The PDK used here is ASAP7 with modified .lib files: the timing, capacitance and power values were changed, while the .lef, .gds and wire RC files are unchanged. All results below are for the modified .lib, and differ from what the original PDK gives.

File: src/rtl/scalar_mul_operand_loader.sv
// Host-side loader for the scalar-multiplication RAM port a: packs Word-wide host
// beats into one Data-wide operand for writes and streams a stored operand back as beats.
module scalar_mul_operand_loader #(
    parameter int unsigned Data = 256,
    parameter int unsigned Addr = 5,
    parameter int unsigned Word = 32
) (
    input  logic              clk,
    input  logic              rst,
    input  logic              cmd_valid,
    output logic              cmd_ready,
    input  logic              cmd_rd,
    input  logic [Addr:0]     cmd_addr,
    input  logic              wr_valid,
    output logic              wr_ready,
    input  logic [Word-1:0]   wr_data,
    output logic              rd_valid,
    input  logic              rd_ready,
    output logic [Word-1:0]   rd_data,
    output logic              busy,
    output logic              done,
    output logic              a_w,
    output logic [Addr:0]     a_adbus,
    output logic [Data-1:0]   a_data_in,
    input  logic [Data-1:0]   a_data_out
);

    localparam int unsigned N     = Data / Word;
    localparam int unsigned BeatW = (N > 1) ? $clog2(N) : 1;

    typedef enum logic [2:0] {
        S_IDLE,
        S_LOAD,
        S_WRITE,
        S_READ_REQ,
        S_READ_WAIT,
        S_STREAM
    } state_e;

    state_e             state_q;
    state_e             state_d;
    logic [Addr:0]      addr_q;
    logic [Data-1:0]    operand_q;
    logic [BeatW-1:0]   beat_q;
    logic [BeatW-1:0]   beat_inc_c;
    logic               last_beat_c;
    logic               wr_hs_c;
    logic               rd_hs_c;

    assign beat_inc_c  = beat_q + BeatW'(1);
    assign last_beat_c = (beat_q == BeatW'(N - 1));
    assign wr_hs_c     = wr_valid && wr_ready;
    assign rd_hs_c     = rd_valid && rd_ready;

    // The RAM sees the latched address and the packed operand directly from registers.
    assign a_adbus   = addr_q;
    assign a_data_in = operand_q;

    always_comb begin
        state_d = state_q;
        case (state_q)
            S_IDLE:      if (cmd_valid && cmd_ready) state_d = cmd_rd ? S_READ_REQ : S_LOAD;
            S_LOAD:      if (wr_hs_c && last_beat_c) state_d = S_WRITE;
            S_WRITE:     state_d = S_IDLE;
            S_READ_REQ:  state_d = S_READ_WAIT;
            S_READ_WAIT: state_d = S_STREAM;
            S_STREAM:    if (rd_hs_c && last_beat_c) state_d = S_IDLE;
            default:     state_d = S_IDLE;
        endcase
    end

    // Status flags are registered from the next state so they line up with it.
    always_ff @(posedge clk) begin
        if (rst) begin
            state_q   <= S_IDLE;
            cmd_ready <= 1'b1;
            busy      <= 1'b0;
            wr_ready  <= 1'b0;
            rd_valid  <= 1'b0;
            a_w       <= 1'b0;
            done      <= 1'b0;
            rd_data   <= '0;
            addr_q    <= '0;
            operand_q <= '0;
            beat_q    <= '0;
        end else begin
            state_q   <= state_d;
            cmd_ready <= (state_d == S_IDLE);
            busy      <= (state_d != S_IDLE);
            wr_ready  <= (state_d == S_LOAD);
            rd_valid  <= (state_d == S_STREAM);
            a_w       <= (state_d == S_WRITE);
            done      <= (state_q == S_WRITE) || ((state_q == S_STREAM) && rd_hs_c && last_beat_c);
            case (state_q)
                S_IDLE: begin
                    if (cmd_valid && cmd_ready) begin
                        addr_q <= cmd_addr;
                        beat_q <= '0;
                    end
                end
                S_LOAD: begin
                    if (wr_hs_c) begin
                        operand_q[32'(beat_q) * Word +: Word] <= wr_data;
                        beat_q <= last_beat_c ? '0 : beat_inc_c;
                    end
                end
                S_READ_WAIT: begin
                    operand_q <= a_data_out;
                    rd_data   <= a_data_out[Word-1:0];
                    beat_q    <= '0;
                end
                S_STREAM: begin
                    if (rd_hs_c) begin
                        beat_q <= last_beat_c ? '0 : beat_inc_c;
                        if (!last_beat_c) begin
                            rd_data <= operand_q[32'(beat_inc_c) * Word +: Word];
                        end
                    end
                end
                default: ;
            endcase
        end
    end

endmodule

File: config.mk
export PLATFORM = asap7
export DESIGN_NAME = scalar_mul_operand_loader
export DESIGN_NICKNAME = d
export VERILOG_FILES = /design/src/rtl/scalar_mul_operand_loader.sv
export SDC_FILE = /design/constraint.sdc
export NUM_CORES = 1
export LEC_CHECK = 0
export ABC_AREA = 1
export BC_NLDM_LIB_FILES = /design/modified/asap7sc7p5t_AO_RVT_FF_nldm_211120.lib /design/modified/asap7sc7p5t_INVBUF_RVT_FF_nldm_220122.lib /design/modified/asap7sc7p5t_OA_RVT_FF_nldm_211120.lib /design/modified/asap7sc7p5t_SIMPLE_RVT_FF_nldm_211120.lib /design/modified/asap7sc7p5t_SEQ_RVT_FF_nldm_220123.lib
export BUFFER_PORTS_ARGS = -buffer_cell BUFx3_ASAP7_75t_R
export CAP_MARGIN = 20
export CORE_MARGIN = 1
export CORE_UTILIZATION = 35
export CORNER = BC
export DETAILED_ROUTE_END_ITERATION = 8
export PLACE_DENSITY = 0.69
export SYNTH_ARGS = -nofsm -noshare
export SYNTH_HDL_FRONTEND = slang
export SYNTH_SLANG_ARGS = --single-unit
File: constraint.sdc
# times in ps, capacitances in fF
create_clock -name clk -period 300 [get_ports clk]
set_clock_uncertainty 5 [all_clocks]
set_input_delay 60 -clock clk [delete_from_list [all_inputs] [get_ports clk]]
set_output_delay 60 -clock clk [all_outputs]
set_load 5 [all_outputs]
File: asap7_excerpts/config.mk
# Excerpt of asap7/config.mk
# A value set with ?= is a default, which the design's own settings replace.
export DONT_USE_CELLS          = *x1p*_ASAP7* *xp*_ASAP7*
export DONT_USE_CELLS          += SDF* ICG*
export IO_PLACER_H             ?= M4
export IO_PLACER_V             ?= M5
export MIN_ROUTING_LAYER       ?= M2
export MIN_CLK_ROUTING_LAYER   ?= M4
export MAX_ROUTING_LAYER       ?= M7
File: asap7_excerpts/tech.lef
# Excerpt of asap7/lef/asap7_tech_1x_201209.lef
LAYER M1
  TYPE ROUTING ;
  DIRECTION VERTICAL ;
  PITCH 0.036 ;
  WIDTH 0.018 ;
END M1
LAYER M2
  TYPE ROUTING ;
  DIRECTION HORIZONTAL ;
  WIDTH 0.018 ;
  PITCH 0.045 0.036 ;
END M2
LAYER M3
  TYPE ROUTING ;
  DIRECTION VERTICAL ;
  PITCH 0.036 ;
  WIDTH 0.018 ;
END M3
LAYER M4
  TYPE ROUTING ;
  DIRECTION HORIZONTAL ;
  PITCH 0.048 ;
  WIDTH 0.024 ;
END M4
LAYER M5
  TYPE ROUTING ;
  DIRECTION VERTICAL ;
  PITCH 0.048 ;
  WIDTH 0.024 ;
END M5
LAYER M6
  TYPE ROUTING ;
  DIRECTION HORIZONTAL ;
  PITCH 0.064 ;
  WIDTH 0.032 ;
END M6
LAYER M7
  TYPE ROUTING ;
  DIRECTION VERTICAL ;
  PITCH 0.064 ;
  WIDTH 0.032 ;
  TYPE ROUTING ;
  DIRECTION VERTICAL ;
END M7
# Excerpt of asap7/lef/asap7sc7p5t_28_R_1x_220121a.lef
SITE asap7sc7p5t
  CLASS CORE ;
  SIZE 0.054 BY 0.270 ;
END asap7sc7p5t
File: asap7_excerpts/setRC.tcl
# Excerpt of asap7/setRC.tcl
# kohm/um and fF/um, for estimates until the routed wires are extracted.
set_layer_rc -layer M2 -resistance 4.62311E-02 -capacitance 1.84542E-01
set_layer_rc -layer M3 -resistance 3.63251E-02 -capacitance 1.53955E-01
set_layer_rc -layer M4 -resistance 2.03083E-02 -capacitance 1.89434E-01
set_layer_rc -layer M5 -resistance 1.93005E-02 -capacitance 1.71593E-01
set_layer_rc -layer M6 -resistance 1.18619E-02 -capacitance 1.76146E-01
set_layer_rc -layer M7 -resistance 1.25311E-02 -capacitance 1.47030E-01
set_wire_rc -signal -resistance 3.23151E-02 -capacitance 1.73323E-01
set_wire_rc -clock -resistance 5.13971E-02 -capacitance 1.44549E-01
File: asap7_excerpts/modified/cells.lib
/* Modified .lib (not the original ASAP7 values) */
/* Excerpt of the modified library that the flow read. It holds, for a selection of cell families,
   the type with the most total area after synthesis (run 1). It also covers part of the worst setup
   path after synthesis (run 1). Delay tables are given for some arcs of that path, cut to the rows
   and columns near its slews and loads. Further tables are examples, with their first few index
   points only. Units and nominal conditions, the same in each file, are given once. Other cells,
   attributes and tables are omitted. */
/* /design/modified/asap7sc7p5t_AO_RVT_FF_nldm_211120.lib (modified) */
library (asap7sc7p5t_AO_RVT_FF_nldm_211120) {
  delay_model : table_lookup;
  capacitive_load_unit (1,ff);
  leakage_power_unit : "1pW";
  time_unit : "1ps";
  voltage_unit : "1V";
  nom_voltage : 0.77;
  lu_table_template (delay_template_7x7_x1) {
    variable_1 : input_net_transition;
    variable_2 : total_output_net_capacitance;
  }
  power_lut_template (power_template_7x7_x1) {
    variable_1 : input_transition_time;
    variable_2 : total_output_net_capacitance;
  }
  cell (AO21x1_ASAP7_75t_R) {
    area : 0.08748;
    pin (Y) {
      direction : output;
      function : "(A1 * A2) + (B)";
      timing () {
        related_pin : "A1";
        timing_sense : positive_unate;
        timing_type : combinational;
        cell_fall (delay_template_7x7_x1) {
          index_1 ("10, 20, 40, 80");
          index_2 ("0.72, 1.44");
          values ( \
            "15.9071, 18.1116", \
            "18.8122, 21.0348", \
            "23.0626, 25.3352", \
            "29.1539, 31.5736" \
          );
        }
      }
    }
    pin (A1) {
      direction : input;
      capacitance : 0.830811;
    }
    pin (A2) {
      direction : input;
      capacitance : 0.849792;
    }
    pin (B) {
      direction : input;
      capacitance : 0.85018;
    }
  }
  cell (AOI21x1_ASAP7_75t_R) {
    area : 0.11664;
    leakage_power () {
      value : 52.5152;
    }
    pin (Y) {
      direction : output;
      function : "(!A1 * !B) + (!A2 * !B)";
      timing () {
        related_pin : "A2";
        timing_sense : negative_unate;
        timing_type : combinational;
        cell_rise (delay_template_7x7_x1) {
          index_1 ("10, 20, 40");
          index_2 ("0.72, 1.44, 2.88");
          values ( \
            "8.86321, 10.7694, 14.5044", \
            "10.6903, 12.8928, 16.9305", \
            "13.3188, 15.9869, 20.6853" \
          );
        }
      }
      internal_power () {
        related_pin : "B";
        when : "(!A1 * !A2)";
        rise_power (power_template_7x7_x1) {
          index_1 ("5, 10, 20");
          index_2 ("0.36, 0.72");
          values ( \
            "0.587888, 0.596543", \
            "0.577995, 0.582796", \
            "0.585678, 0.587396" \
          );
        }
      }
    }
    pin (A1) {
      direction : input;
      capacitance : 1.66132;
    }
    pin (A2) {
      direction : input;
      capacitance : 1.46029;
    }
    pin (B) {
      direction : input;
      capacitance : 1.66377;
    }
  }
}
/* /design/modified/asap7sc7p5t_INVBUF_RVT_FF_nldm_220122.lib (modified) */
library (asap7sc7p5t_INVBUF_RVT_FF_nldm_211120) {
  lu_table_template (delay_template_7x7_x1) {
    variable_1 : input_net_transition;
    variable_2 : total_output_net_capacitance;
  }
  cell (BUFx2_ASAP7_75t_R) {
    area : 0.0729;
    leakage_power () {
      value : 36.531;
    }
    pin (Y) {
      direction : output;
      function : "A";
    }
    pin (A) {
      direction : input;
      capacitance : 0.600124;
    }
  }
  cell (BUFx3_ASAP7_75t_R) {
    area : 0.08748;
    pin (Y) {
      direction : output;
      function : "A";
      timing () {
        related_pin : "A";
        timing_sense : positive_unate;
        timing_type : combinational;
        cell_fall (delay_template_7x7_x1) {
          index_1 ("5, 10, 20");
          index_2 ("2.88, 5.76, 11.52");
          values ( \
            "14.0614, 16.8321, 21.7258", \
            "15.7088, 18.4726, 23.3682", \
            "18.8509, 21.6199, 26.5286" \
          );
        }
      }
    }
    pin (A) {
      direction : input;
      capacitance : 0.721254;
    }
  }
  cell (INVx1_ASAP7_75t_R) {
    area : 0.04374;
    leakage_power () {
      value : 14.3511;
    }
    pin (Y) {
      direction : output;
      function : "!A";
    }
    pin (A) {
      direction : input;
      capacitance : 1.00506;
    }
  }
  cell (INVx3_ASAP7_75t_R) {
    area : 0.0729;
    pin (Y) {
      direction : output;
      function : "!A";
      timing () {
        related_pin : "A";
        timing_sense : negative_unate;
        timing_type : combinational;
        cell_rise (delay_template_7x7_x1) {
          index_1 ("10, 20, 40");
          index_2 ("5.76, 11.52");
          values ( \
            "7.76361, 11.8193", \
            "10.1594, 14.4596", \
            "13.6061, 19.2538" \
          );
        }
      }
    }
    pin (A) {
      direction : input;
      capacitance : 2.88039;
    }
  }
}
/* /design/modified/asap7sc7p5t_OA_RVT_FF_nldm_211120.lib (modified) */
library (asap7sc7p5t_OA_RVT_FF_nldm_211120) {
  lu_table_template (delay_template_7x7_x1) {
    variable_1 : input_net_transition;
    variable_2 : total_output_net_capacitance;
  }
  cell (OAI21x1_ASAP7_75t_R) {
    area : 0.11664;
    leakage_power () {
      value : 64.1022;
    }
    pin (Y) {
      direction : output;
      function : "(!A1 * !A2) + (!B)";
      timing () {
        related_pin : "A1";
        timing_sense : negative_unate;
        timing_type : combinational;
        cell_rise (delay_template_7x7_x1) {
          index_1 ("5, 10");
          index_2 ("0.72, 1.44");
          values ( \
            "10.6737, 13.3561", \
            "12.7813, 15.4216" \
          );
        }
      }
    }
    pin (A1) {
      direction : input;
      capacitance : 1.28878;
    }
    pin (A2) {
      direction : input;
      capacitance : 1.12208;
    }
    pin (B) {
      direction : input;
      capacitance : 1.43405;
    }
  }
}
/* /design/modified/asap7sc7p5t_SIMPLE_RVT_FF_nldm_211120.lib (modified) */
library (asap7sc7p5t_SIMPLE_RVT_FF_nldm_250407) {
  lu_table_template (delay_template_7x7) {
    variable_1 : input_net_transition;
    variable_2 : total_output_net_capacitance;
  }
  power_lut_template (power_template_7x7) {
    variable_1 : input_transition_time;
    variable_2 : total_output_net_capacitance;
  }
  cell (AND3x1_ASAP7_75t_R) {
    area : 0.08748;
    cell_leakage_power : 42.5583;
    leakage_power () {
      value : 42.5583;
    }
    pin (Y) {
      direction : output;
      function : "(A * B * C)";
      timing () {
        related_pin : "A";
        timing_sense : positive_unate;
        timing_type : combinational;
        cell_rise (delay_template_7x7) {
          index_1 ("5, 10");
          index_2 ("0.72, 1.44");
          values ( \
            "20.3637, 23.6733", \
            "21.9871, 25.2783" \
          );
        }
      }
    }
    pin (A) {
      direction : input;
      capacitance : 0.725187;
    }
    pin (B) {
      direction : input;
      capacitance : 0.679816;
    }
    pin (C) {
      direction : input;
      capacitance : 0.716413;
    }
  }
  cell (NAND2x1_ASAP7_75t_R) {
    area : 0.08748;
    cell_leakage_power : 40.8928;
    leakage_power () {
      value : 40.8928;
    }
    pin (Y) {
      direction : output;
      function : "(!A) + (!B)";
      timing () {
        related_pin : "B";
        timing_sense : negative_unate;
        timing_type : combinational;
        cell_fall (delay_template_7x7) {
          index_1 ("20, 40, 80");
          index_2 ("0.72, 1.44, 2.88, 5.76");
          values ( \
            "9.10703, 12.05, 16.7268, 24.1701", \
            "10.9068, 14.8563, 21.0425, 30.696", \
            "12.6958, 17.7981, 26.0955, 39.0085" \
          );
        }
      }
      internal_power () {
        related_pin : "B";
        rise_power (power_template_7x7) {
          index_1 ("5, 10");
          index_2 ("0.72, 1.44");
          values ( \
            "0.372948, 0.407753", \
            "0.340151, 0.370348" \
          );
        }
      }
    }
    pin (A) {
      direction : input;
      capacitance : 1.20846;
    }
    pin (B) {
      direction : input;
      capacitance : 1.21022;
    }
  }
  cell (NOR2x1_ASAP7_75t_R) {
    area : 0.08748;
    cell_leakage_power : 17.4317;
    leakage_power () {
      value : 17.4317;
    }
    pin (Y) {
      direction : output;
      function : "(!A * !B)";
    }
    pin (A) {
      direction : input;
      capacitance : 1.34001;
    }
    pin (B) {
      direction : input;
      capacitance : 1.35815;
    }
  }
  cell (NOR2x2_ASAP7_75t_R) {
    area : 0.1458;
    pin (Y) {
      direction : output;
      function : "(!A * !B)";
      timing () {
        related_pin : "B";
        timing_sense : negative_unate;
        timing_type : combinational;
        cell_fall (delay_template_7x7) {
          index_1 ("5, 10, 20, 40, 80");
          index_2 ("2.88, 5.76, 11.52, 23.04");
          values ( \
            "10.1746, 14.7742, 23.7312, 41.4801", \
            "12.1265, 16.7796, 25.7994, 43.5896", \
            "15.25, 20.7858, 29.9363, 47.7872", \
            "19.3381, 26.5754, 37.9152, 56.2533", \
            "24.8068, 34.3504, 49.3126, 72.1721" \
          );
        }
      }
    }
    pin (A) {
      direction : input;
      capacitance : 2.59322;
    }
    pin (B) {
      direction : input;
      capacitance : 2.73869;
    }
  }
  cell (OR4x1_ASAP7_75t_R) {
    area : 0.10206;
    cell_leakage_power : 45.0715;
    leakage_power () {
      value : 45.0715;
    }
    pin (Y) {
      direction : output;
      function : "(A) + (B) + (C) + (D)";
      timing () {
        related_pin : "A";
        timing_sense : positive_unate;
        timing_type : combinational;
        cell_rise (delay_template_7x7) {
          index_1 ("5, 10, 20");
          index_2 ("0.72, 1.44, 2.88");
          values ( \
            "10.0691, 12.1481, 16.0471", \
            "11.5078, 13.5893, 17.4997", \
            "13.491, 15.614, 19.5577" \
          );
        }
      }
    }
    pin (A) {
      direction : input;
      capacitance : 0.663499;
    }
    pin (B) {
      direction : input;
      capacitance : 0.619781;
    }
    pin (C) {
      direction : input;
      capacitance : 0.618457;
    }
    pin (D) {
      direction : input;
      capacitance : 0.636747;
    }
  }
}
/* /design/modified/asap7sc7p5t_SEQ_RVT_FF_nldm_220123.lib (modified) */
library (asap7sc7p5t_SEQ_RVT_FF_nldm_220123) {
  lu_table_template (delay_template_7x7) {
    variable_1 : input_net_transition;
    variable_2 : total_output_net_capacitance;
  }
  power_lut_template (passive_power_template_7x1) {
    variable_1 : input_transition_time;
  }
  cell (DFFHQNx1_ASAP7_75t_R) {
    area : 0.2916;
    leakage_power () {
      value : 103.982;
    }
    pin (QN) {
      direction : output;
      function : "IQN";
      timing () {
        related_pin : "CLK";
        timing_sense : non_unate;
        timing_type : rising_edge;
        cell_fall (delay_template_7x7) {
          index_1 ("5, 10, 20");
          index_2 ("0.72, 1.44");
          values ( \
            "27.7101, 30.7785", \
            "29.0216, 32.0927", \
            "31.3565, 34.4285" \
          );
        }
      }
    }
    pin (CLK) {
      direction : input;
      capacitance : 0.689053;
      internal_power () {
        when : "(!D * !QN)";
        fall_power (passive_power_template_7x1) {
          index_1 ("5, 10");
          values ( \
            "1.1241, 1.11503" \
          );
        }
      }
    }
    pin (D) {
      direction : input;
      capacitance : 0.820182;
    }
    ff (IQN,IQNN) {
      clocked_on : "CLK";
      next_state : "!D";
    }
  }
}
(results with the modified .lib)
Word-level counts from Yosys, hierarchy flattened:

Cells that the tools add are included.

* register bits: 306
* logic and storage cells: 63

* equality and inequality tests: 13
* shift operators: 3
* add/subtract/negate cells: 2
* reduce and logical (&&, ||, !) cells: 18
* multiplexer cells: 16

Operators by type and width (count)
* case mux 256 bit (2 select lines): 1
* bitwise mux 256 bit: 1
* 2-to-1 mux 256 bit: 1
* variable shift 32 x 34 -> 256 bit (first input constant): 1
* variable part select 256 x 9 -> 32 bit: 1
* variable part select 32 x 34 -> 256 bit: 1
* 2-to-1 mux 32 bit: 2
* case mux 32 bit (2 select lines): 1
* negation 8 -> 34 bit: 1
* 2-to-1 mux 3 bit: 7
* case mux 3 bit (5 select lines): 1
* equality test 3 bit (second input constant): 4
* case mux 3 bit (4 select lines): 1
* equality test 3 x 2 -> 1 bit (second input constant): 3
* != test 2 bit (second input constant): 4
* logical AND 1 bit: 7
* equality test 3 x 1 -> 1 bit (second input constant): 2
* logical NOT 3 bit: 2
* AND reduction 2 bit: 2
* AND reduction 4 bit: 1
* nonzero test 2 bit: 2
* nonzero test 4 bit: 1
* adder 3 x 1 -> 3 bit (second input constant): 1
* AND reduction 3 bit: 1
* other kinds (3): 3

Depth between registers and ports, before layout:

Gate-level depths: netlist (run 1).

* word-level depth: 5
* depth in mapped cells: 11

Least setup slack after synthesis (run 1):

OpenSTA, ideal clock, no wires.

* path type: reg-to-reg
* from: reg state_q[1]
* to: reg operand_q[225] (netlist: a_data_in[225])
* library setup time: 11.1 ps
* data required time: 283.9 ps
* arrival: 234.1 ps
* cell stages (with the launch flop): 12
* clock period less this slack: 250.2 ps
* slack: 49.8 ps
* path through: DFFHQNx1 > BUFx4f > INVx3 > NOR2x2 > NAND2x2 > NOR2x2 > AO21x1 > BUFx3 > INVx3 > BUFx4f > NAND2x1 > AOI21x1

* longest elaborated chain between the ends: 3

Ends and longest elaborated chain
* start: declaration: line 40 `state_e state_q;`
* start signal: assignment: line 87 `state_q <= state_d;`
* equality test 3 x 1 -> 1 bit or equality test 3 bit (tied branches): line 94 `case (state_q)`
* != test 2 bit (no line) or nonzero test 2 bit (tied branches)
* AND reduction 2 bit (no line)
* end signal: indexed assignment: line 103 `operand_q[32'(beat_q) * Word +: Word] <= wr_data;`
* end signal: assignment: line 108 `operand_q <= a_data_out;`
* end: declaration: line 43 `logic [Data-1:0] operand_q;`

Parallel ways exist; a longest one is shown, timed or not.
A chain may end at the register's enable or synchronous reset.

Worst setup path in the final report (run 1):

* from: reg state_q[1]
* to: reg operand_q[70] (netlist: a_data_in[70])

Same word-level chain as after synthesis.

Use of the excerpt's cells after synthesis (run 1):

Instances and area
* DFFHQNx1: count 306, area of all instances 89.230 µm²
* AOI21x1: count 415, area of all instances 48.406 µm²
* NAND2x1: count 257, area of all instances 22.482 µm²
* AO21x1: count 236, area of all instances 20.645 µm²
* INVx1: count 407, area of all instances 17.802 µm²
* BUFx2: count 216, area of all instances 15.746 µm²
* OAI21x1: count 130, area of all instances 15.163 µm²
* NOR2x1: count 119, area of all instances 10.410 µm²
* OR4x1: count 101, area of all instances 10.308 µm²
* AND3x1: count 113, area of all instances 9.885 µm²
* BUFx3: count 33, area of all instances 2.887 µm²
* NOR2x2: count 15, area of all instances 2.187 µm²
* INVx3: count 2, area of all instances 0.146 µm²
* types not in the excerpt (16): count 360, area of all instances 49.893 µm²
* all cells: count 2710, area of all instances 315.190 µm²

Cell delays on the worst setup path before layout (run 1):

OpenSTA, ideal clock, no wires.

* path type: reg-to-reg
* clock arrival at the launching flip-flop: 0.0 ps

Arcs
* DFFHQNx1: pins CLK to QN, transitions rise to fall, slew at the input 0.0 ps, fanout 1, load 1.13 fF, cell delay 28.2 ps, output arrival 28.2 ps
* BUFx4f: pins A to Y, transitions fall to fall, slew at the input 13.3 ps, fanout 5, load 9.74 fF, cell delay 20.7 ps, output arrival 48.9 ps
* INVx3: pins A to Y, transitions fall to rise, slew at the input 15.8 ps, fanout 5, load 6.21 fF, cell delay 9.5 ps, output arrival 58.3 ps
* NOR2x2: pins B to Y, transitions rise to fall, slew at the input 12.5 ps, fanout 3, load 4.87 fF, cell delay 16.3 ps, output arrival 74.6 ps
* NAND2x2: pins B to Y, transitions fall to rise, slew at the input 24.7 ps, fanout 6, load 8.79 fF, cell delay 27.8 ps, output arrival 102.4 ps
* NOR2x2: pins B to Y, transitions rise to fall, slew at the input 41.0 ps, fanout 8, load 8.16 fF, cell delay 31.5 ps, output arrival 133.9 ps
* AO21x1: pins A1 to Y, transitions fall to fall, slew at the input 38.7 ps, fanout 1, load 0.72 fF, cell delay 22.8 ps, output arrival 156.7 ps
* BUFx3: pins A to Y, transitions fall to fall, slew at the input 8.1 ps, fanout 8, load 11.04 fF, cell delay 22.3 ps, output arrival 179.1 ps
* INVx3: pins A to Y, transitions fall to rise, slew at the input 21.6 ps, fanout 5, load 5.82 fF, cell delay 10.5 ps, output arrival 189.5 ps
* BUFx4f: pins A to Y, transitions rise to rise, slew at the input 13.0 ps, fanout 10, load 12.08 fF, cell delay 21.9 ps, output arrival 211.4 ps
* NAND2x1: pins B to Y, transitions rise to fall, slew at the input 21.6 ps, fanout 1, load 1.46 fF, cell delay 12.3 ps, output arrival 223.8 ps
* AOI21x1: pins A2 to Y, transitions fall to rise, slew at the input 16.4 ps, fanout 1, load 0.82 fF, cell delay 10.3 ps, output arrival 234.1 ps

* arrival: 234.1 ps
* data required time: 283.9 ps
* slack: 49.8 ps

(results with the modified .lib)
==> results.cfg, run 1 <==
[detailed_routing]
first_pass_iters = 4
wl_per_cell_um = 3.83
routed_wirelength_um = 13700
via_per_inst = 8.19
drt_iter0_drc = 649
drc_errors = 0
drtAntennaViolNets = 0
num_vias = 29166

[clock_tree]
clk_latency_ps = 74
cts_tree = done
cts.path.max_buffers = 3
cts_buffers = 20
root_buffer = BUFx8
clkTransAtPathRegs_ps = 17
htreeDepth = 1
clock_sinks = 306

[sta]
finalSetupViolCount = 24
fin_ws_ps = -16.3
fin_crit_ps = 316
fmax_mhz = 3160
hold_viol = 0
slew_headroom = 0.103
worstMarginPinSlew_ps = 287
finalMaxSlewViolations = 0
finalCritPeriodShare = 1.05

[worst_setup_path]
cp_data_required_time_ps = 360
cp.arrival_ps = 376
critical_path_class = flop to flop
worst_setup_path_start_kind = flop
crit_path_end_kind = flop
worst-path-max-fanout = 63

[place]
place_congestion = 0.624
portBuffers = 599
pre_cts_slack_ps = -20.5
hpwl_um = 11000
place_area_um2 = 372

[global_routing]
grt_max_degree = 95
grt_usage = 0.153
grt-ovfl-total = 0
grt_pass1_wl_um = 18300
first_global_vias = 24712

[floorplanning]
core_area_um2 = 890
die_w_um = 32.0
die_h_um = 32.0
die_area_um2 = 1020
ioPinCount = 600
rows = 110
initial_utilization = 0.354

[synth]
synth_fp_nets = 3010
synth_area_um2 = 315
synth.area.top_cells = DFFHQNx1, AOI21x1, AOI22x1, NAND2x1, AO21x1
ys_seq_area_frac = 0.283
synth_cells = 2710
synth_top_area_share = 0.283
synth_warnings = 1
post_synth_num_cell_types = 29
ys_seq_elements = 306
synth_top_cell_by_area = DFFHQNx1
avgSynthCellArea_um2 = 0.116

[final_layout]
antenna_cells = 0
area_growth_pct = 22.7
layout_common_cells = BUFx3, AOI21x1, INVx1
mostFrequentLayoutCell = BUFx3
fillers = 4644
nNetsFinal = 3571
fin_area_um2 = 387
multi_input_area_um2 = 189
seq_area_um2 = 89.3
layout-drive-gt1-share = 0.302

[power_and_ir_drop]
p_per_area_nw_per_um2 = 14400
p_leak_nw = 162
worst_ir_drop_vdd_mv = 6.95

[min_path]
hp-class = primary input to flop

[job]
drv_cap = 0

[status]
status = complete, but fails checks
violations = negative setup slack
## path summary, 6_finish.rpt
check	from	end	slack [ps]	cells after the start
setup / recovery	state_q[1]$_SDFF_PP0_	a_data_in[70]$_SDFFE_PP0P_	-16	6
hold / removal	a_data_out[6]	a_data_in[6]$_SDFFE_PP0P_	2	3
setup reg to reg	state_q[1]$_SDFF_PP0_	a_data_in[70]$_SDFFE_PP0P_	-16	6
hold reg to reg	a_data_in[10]$_SDFFE_PP0P_	a_data_in[10]$_SDFFE_PP0P_	41	2
## registers in the layout (all words and copies together), names as in the netlist
signal	cells
rd_data	32
beat_q	3
a_adbus	6
busy	1
a_w	1
cmd_ready	1
rd_valid	1
state_q	3
wr_ready	1
done	1
a_data_in	256
## logic make-up after synthesis
| logic type | Yosys count | synth area share |
|---|---|---|
| compound gates | 1035 | 0.392 |
| buf+inv | 668 | 0.119 |
| flops | 306 | 0.283 |
| simple gates | 701 | 0.206 |
## cells in the mapped netlist
master    instances
OA211x2           6
INVx2             3
INVx1           407
OR2x2            33
BUFx4f            6
AO21x1          236
NOR2x1          119
AO31x2           32
BUFx3            33
AND3x1          113
BUFx2           216
AO21x2            1
NAND2x2          17
OR3x1             5
OR5x1             1
BUFx6f            1
AND2x2           38
AOI22x1         190
NAND3x1           2
OAI21x1         130
NAND2x1         257
OR4x1           101
NOR2x2           15
AOI211x1          2
OA21x2            1
INVx3             2
AO22x1           22
AOI21x1         415
DFFHQNx1        306
## critical path: stages, from the launching register on
cell	delay [ps]
DFFHQNx2	46
NAND2x2	20
BUFx3	23
NOR2x2	28
BUFx24	36
AOI22x1	45
AOI21x1	12
## cell type report
cell class | instances | area share
clock inverter | 7 | 0.00166
multi-input combinational | 1736 | 0.488
timing repair buffer | 795 | 0.188
sequential | 306 | 0.231
tap | 276 | 0.0208
inverter | 412 | 0.0470
clock buffer | 29 | 0.0238
## timing repair
action / in CTS / in global routing
pin swaps: 2 / 4
endpoints found under the setup margin: 64 / 104
hold buffers: 57 / 4
endpoints found under the hold margin: 57 / 4
gates resized for setup: 0 / 5
setup buffers: 3 / 0
## per-stage QoR
step	util	std cells	power (W)	setup TNS, ps	hold WS, ps
detailed placement	0.418	3461	0.00386	-847	40.6
CTS	0.434	3557	0.00555	0	0.279
global placement	0.418	3461	0.00386	-593	40.3
finish	0.435	3561	0.00557	-213	1.76
global route	0.435	3561	0.00563	-0.867	0.554
floorplan	-	2710	0.00350	0	39.7
## power breakdown
group | leakage, nW | internal, W | total, W | switching, W
sequential | 34.9 | 0.00248 | 0.00251 | 0.0000284
clock | 4.13 | 0.000978 | 0.00176 | 0.000787
combinational | 123 | 0.000512 | 0.00130 | 0.000787
total | 162 | 0.00397 | 0.00557 | 0.00160
## per-layer routing
metal,wire (um),share of wire,global-route usage
M3,6140,0.45,0.291
M4,2070,0.15,0.0831
M6,1,0.000073,0
M5,786,0.058,0.0519
M7,0,0,0
M2,4660,0.34,0.328
Note: power is estimated with default switching activity, not from simulation.
==> inputs of run 2 (changes only) <==
--- a/config.mk
+++ b/config.mk
@@ -13,6 +13,8 @@
 export CORE_UTILIZATION = 35
 export CORNER = BC
 export DETAILED_ROUTE_END_ITERATION = 8
+export GPL_TIMING_DRIVEN = 0
+export HOLD_SLACK_MARGIN = 8.0
 export PLACE_DENSITY = 0.69
 export SYNTH_ARGS = -nofsm -noshare
 export SYNTH_HDL_FRONTEND = slang
(results with the modified .lib)
==> run 2 against run 1 <==
Against the previous run: the flow now finishes without violations; critical path depth up 3; global-route usage up 0.97 points; critical path type unchanged; hold slack better by 8.2 ps; first-iteration DRC count down 14%; utilization up 0.39 points; final cell count up 3.8%; non-clock buffer count up 134; via count up 3.0%; die area unchanged; final area up 0.89%; flip-flop and latch count unchanged.
==> results.cfg, run 2 (synthesis results as in run 1) <==
[detailed_routing]
drc_errors = 0
route.m4.wl_um = 2310
wl_m2_um = 4640
top_layer_used = M7
via_per_inst = 8.13
wl_per_cell_um = 3.94
wl_m3_um = 6400
routed_wirelength_um = 14500
first_pass_iters = 4
drt_iter0_drc = 556
num_vias = 30050
drtAntennaViolNets = 0

[worst_setup_path]
crit_path_end_kind = flop
worst-path-max-fanout = 10
critical_path_class = flop to flop
r2r_cells = 9
r2r_slack_ps = 3
timing.rr.start = beat_q[0]$_SDFFE_PP0P_
cp_data_required_time_ps = 358
worst_setup_path_start_kind = flop
cp.arrival_ps = 354
worstReg2RegEnd = a_data_in[254]$_SDFFE_PP0P_

[power_and_ir_drop]
p_int_w = 0.00384
sw_frac_of_total = 0.295
worst_ir_drop_vdd_mv = 7.32
p_per_area_nw_per_um2 = 14000
switching_power_w = 0.00161
p_leak_nw = 161
clkPwrFrac = 0.297
power_frac_seq = 0.459
combPwrFrac = 0.245

[sta]
rsz0062_at_grt = false
slew_headroom = 0.659
hold_viol = 0
worstMarginPinSlew_ps = 109
finalSetupViolCount = 0
tns_ps = 0
finalCritPeriodShare = 0.989
finalMaxSlewViolations = 0
fmax_mhz = 3370
fin_crit_ps = 297

[min_path]
hp-start = a_data_out[232]
holdPathEnd = a_data_in[232]$_SDFFE_PP0P_
hold_depth = 4
hp-class = primary input to flop

[global_routing]
first_global_vias = 25235
grt-ovfl-total = 0
grt_usage = 0.163
grt_max_degree = 23
grt_pass1_wl_um = 19100

[place]
hpwl_um = 12300
place_congestion = 0.672
portBuffers = 599
place_area_um2 = 376

[final_layout]
multi_input_area_um2 = 188
layout-drive-gt1-share = 0.326
layout_common_cells = BUFx3, AOI21x1, INVx1
mostFrequentLayoutCell = BUFx3
area_growth_pct = 23.8
fin_area_um2 = 390
largest_reg_flops = 256
antenna_cells = 0
fillers = 4803
post-route-util = 0.439
nNetsFinal = 3705
seq_area_um2 = 89.2

[clock_tree]
htreeDepth = 1
cts_buffers = 20
cts_tree = done
clk_latency_ps = 75
root_buffer = BUFx8
cts.path.max_buffers = 3
clkTransAtPathRegs_ps = 18
clock_sinks = 306

[floorplanning]
ioPinCount = 600
die_area_um2 = 1020
initial_utilization = 0.354
die_h_um = 32.0
rows = 110
die_w_um = 32.0
core_area_um2 = 890

[status]
status = finished clean

[job]
drv_cap = 0
[run 2: metrics by stage]
step,total power [W],worst slack (ps),cells,hold slack [ps]
finish,0.00545,3.42,3695,9.98
global route,0.00551,1.70,3695,8.16
CTS,0.00542,6.03,3686,8.03
detailed placement,0.00387,3.04,3585,40.6
global placement,0.00387,2.10,3585,40.5
floorplan,0.00350,49.8,2710,39.7
[run 2: how the worst max path moves through the flow]
stage                                 from                     endpoint
floorplan            state_q[1]$_SDFF_PP0_  a_data_in[225]$_SDFFE_PP0P_
global placement    beat_q[0]$_SDFFE_PP0P_     rd_data[22]$_SDFFE_PP0P_
detailed placement  beat_q[0]$_SDFFE_PP0P_     rd_data[22]$_SDFFE_PP0P_
finish              beat_q[0]$_SDFFE_PP0P_  a_data_in[254]$_SDFFE_PP0P_
global route        beat_q[1]$_SDFFE_PP0P_     rd_data[15]$_SDFFE_PP0P_
CTS                  state_q[1]$_SDFF_PP0_    a_data_in[5]$_SDFFE_PP0P_
[run 2: final cells by class]
cell class              count  area share
plain buffers             256      0.0501
flip-flops and latches    306       0.229
clock buffers              30      0.0208
clock inverters             6     0.00217
repair buffers            673       0.148
inverters                 412      0.0464
well taps                 276      0.0206
multi-input cells        1736       0.483
[run 2: power by group through the flow]
stage | logic [W] | clock network [W] | registers, W
floorplan | 0.000914 | 0 | 0.00259
global placement | 0.00128 | 0 | 0.00259
detailed placement | 0.00128 | 0 | 0.00259
CTS | 0.00131 | 0.00161 | 0.00251
global route | 0.00135 | 0.00165 | 0.00250
finish | 0.00133 | 0.00162 | 0.00250
[run 2: metal layers]
| metal | vias to the layer above | global-route usage |
|---|---|---|
| M7 | - | 0.00124 |
| M6 | 11 | 0.00144 |
| M5 | 20 | 0.0764 |
| M4 | 618 | 0.0899 |
| M3 | 2815 | 0.308 |
| M2 | 16111 | 0.329 |
| M1 | 10475 | - |
[run 2: timing repair]
item | in CTS | in global routing
setup buffers | 0 | 5
endpoints found under the hold margin | 63 | 4
endpoints found under the setup margin | 0 | 71
gates resized for setup | 0 | 5
hold buffers | 65 | 4
[run 2: worst max-delay path: stages (launching register included)]
cell,delay [ps]
DFFHQNx1,31
BUFx2,26
OR3x1,38
INVx1,21
NAND2x1,23
NOR2x2,40
BUFx2,46
AOI22x1,14
BUFx2,19
AOI21x1,8
==> inputs of run 3 (changes only) <==
==> constraint.sdc (replaced) <==
# times in ps, capacitances in fF
create_clock -name clk -period 300 [get_ports clk]
set_clock_uncertainty 5 [all_clocks]
set_input_delay 15 -clock clk [delete_from_list [all_inputs] [get_ports clk]]
set_output_delay 15 -clock clk [all_outputs]
set_load 5 [all_outputs]
(results with the modified .lib)
==> run 3 against run 2 <==
Against the previous run: the run now ends with negative setup slack unresolved; global-route usage grew 0.55 points; critical path type unchanged; largest cell class unchanged; final cell count grew 29%; routed wire length grew 7.0%; worst setup slack lost 11 ps; die area is the same; non-clock buffer count grew 1067; flip-flop and latch count is the same; via count grew 19%; power grew 5.8%; critical endpoint is now rd_data[7]$_SDFFE_PP0P_; hold slack lost 3.4 ps; utilization grew 8.7 points.
==> results.cfg, run 3 (synthesis results as in run 1) <==
[detailed_routing]
wl_m3_um = 7130
first_pass_iters = 4
route.m4.wl_um = 2480
drc_errors = 0
drtAntennaViolNets = 0
via_per_inst = 7.52
routed_wirelength_um = 15600
drt_iter0_drc = 610
top_layer_used = M7
wl_per_cell_um = 3.27
num_vias = 35800
wl_m2_um = 4760

[worst_setup_path]
critPathMaxStageDelay_ps = 44
cp_data_required_time_ps = 362
worst-path-max-fanout = 10
r2r_cells = 9
worst_setup_path_start_kind = flop
crit_path_end_kind = flop
timing.rr.start = beat_q[1]$_SDFFE_PP0P_
r2r_slack_ps = -8
crit_path_frequent_cell = BUFx2
crit_buf_inv = 4
critical_path_class = flop to flop
critPathTopFamily = buffers and inverters
crit_chain = BUFx2, INVx1, NOR2x1, BUFx2, BUFx2, AOI22x1, AOI21x1, OAI21x1, AOI21x1
cp.depth = 9
cp_slowest_cell = BUFx2
worstReg2RegEnd = rd_data[7]$_SDFFE_PP0P_
cp.arrival_ps = 369

[min_path]
hold_depth = 7
holdPathEnd = a_data_in[15]$_SDFFE_PP0P_
hp-start = a_data_out[15]
hp-class = primary input to flop

[floorplanning]
die_h_um = 32.0
rows = 110
ioPinCount = 600
core_area_um2 = 890
die_w_um = 32.0
die_area_um2 = 1020
initial_utilization = 0.354

[power_and_ir_drop]
p_per_area_nw_per_um2 = 12300
p_int_w = 0.00406
combPwrFrac = 0.285
worst_ir_drop_vdd_mv = 6.36
switching_power_w = 0.00171
power_frac_seq = 0.434
sw_frac_of_total = 0.296
clkPwrFrac = 0.281
p_leak_nw = 185

[sta]
slew_headroom = 0.629
finalMaxSlewViolations = 0
fin_crit_ps = 308
finalSetupViolCount = 9
worstMarginPinSlew_ps = 119
fin_ws_ps = -7.75
hold_viol = 0
fmax_mhz = 3250
finalCritPeriodShare = 1.03
rsz0062_at_grt = true

[status]
violations = negative setup slack
status = complete, but fails checks

[final_layout]
final_cells = 4762
mostFrequentLayoutCell = BUFx2
area_growth_pct = 48.5
post-route-util = 0.526
layout-drive-gt1-share = 0.486
nNetsFinal = 4772
fillers = 4733
layout_common_cells = BUFx2, BUFx3, AOI21x1
largest_reg_flops = 256
antenna_cells = 0

[global_routing]
grt_pass1_wl_um = 20100
first_global_vias = 28730
grt-ovfl-total = 0
grt_max_degree = 23
grt_usage = 0.168

[clock_tree]
cts.path.max_buffers = 3
htreeDepth = 1
clkTransAtPathRegs_ps = 18
root_buffer = BUFx8
cts_tree = done
clk_latency_ps = 75
cts_buffers = 20
clock_sinks = 306

[place]
place_congestion = 0.672
portBuffers = 599
hpwl_um = 12300
place_inst = 3585

[job]
drv_cap = 0
## run 3: final cells by class
| cell class | count | area (um2) | area share |
|---|---|---|---|
| inverter | 412 | 18.1 | 0.0387 |
| clock inverter | 6 | 0.846 | 0.00181 |
| clock buffer | 30 | 8.14 | 0.0174 |
| multi-input combinational | 1736 | 188 | 0.403 |
| timing repair buffer | 1740 | 136 | 0.290 |
| tap | 276 | 8.05 | 0.0172 |
| buffer | 256 | 19.5 | 0.0417 |
| sequential | 306 | 89.2 | 0.191 |
## run 3: per-stage QoR
| stage | total power, W | cell area [um2] | hold slack (ps) | setup WS, ps | TNS (ps) |
|---|---|---|---|---|---|
| CTS | 0.00560 | 437 | -37.7 | 0.156 | 0 |
| global route | 0.00582 | 468 | 8.00 | -5.99 | -37.8 |
| finish | 0.00577 | 468 | 6.57 | -7.75 | -38.6 |
| floorplan | 0.00350 | 315 | 15.6 | 49.8 | 0 |
| global placement | 0.00387 | 376 | 28.6 | 2.10 | 0 |
| detailed placement | 0.00387 | 376 | 29.0 | 3.04 | 0 |
## run 3: power by group through the flow
stage / clock, W / combinational (W) / sequential, W
after global routing: 0.00165 / 0.00167 / 0.00250
after global placement: 0 / 0.00128 / 0.00259
after CTS: 0.00161 / 0.00149 / 0.00251
after floorplan: 0 / 0.000914 / 0.00259
after detailed placement: 0 / 0.00128 / 0.00259
final: 0.00162 / 0.00164 / 0.00250
## run 3: what timing repair did
item,CTS,global route
hold endpoints to repair,305,159
setup buffers,0,10
resized for setup,0,3
hold buffers,725,406
setup endpoints to repair,0,101
## run 3: tightest hold or removal path: stages
cell,delay [ps]
BUFx2,11
BUFx2,13
BUFx2,13
BUFx3,12
BUFx2,15
AOI22x1,10
AOI21x1,8
## run 3: worst max path at each step
stage	start	end	slack, ps
6_report	beat_q[1]$_SDFFE_PP0P_	rd_data[7]$_SDFFE_PP0P_	-8
5_1_grt	beat_q[1]$_SDFFE_PP0P_	rd_data[7]$_SDFFE_PP0P_	-6
4_1_cts	state_q[1]$_SDFF_PP0_	a_data_in[163]$_SDFFE_PP0P_	0.2
3_5_place_dp	beat_q[0]$_SDFFE_PP0P_	rd_data[22]$_SDFFE_PP0P_	3
3_3_place_gp	beat_q[0]$_SDFFE_PP0P_	rd_data[22]$_SDFFE_PP0P_	2
2_1_floorplan	state_q[1]$_SDFF_PP0_	a_data_in[225]$_SDFFE_PP0P_	50
## run 3: metal layers
layer / global-route usage / up-vias
M1: - / 12609
M7: 0.00113 / -
M6: 0.000180 / 8
M4: 0.0856 / 696
M2: 0.339 / 18824
M3: 0.330 / 3645
M5: 0.0731 / 18
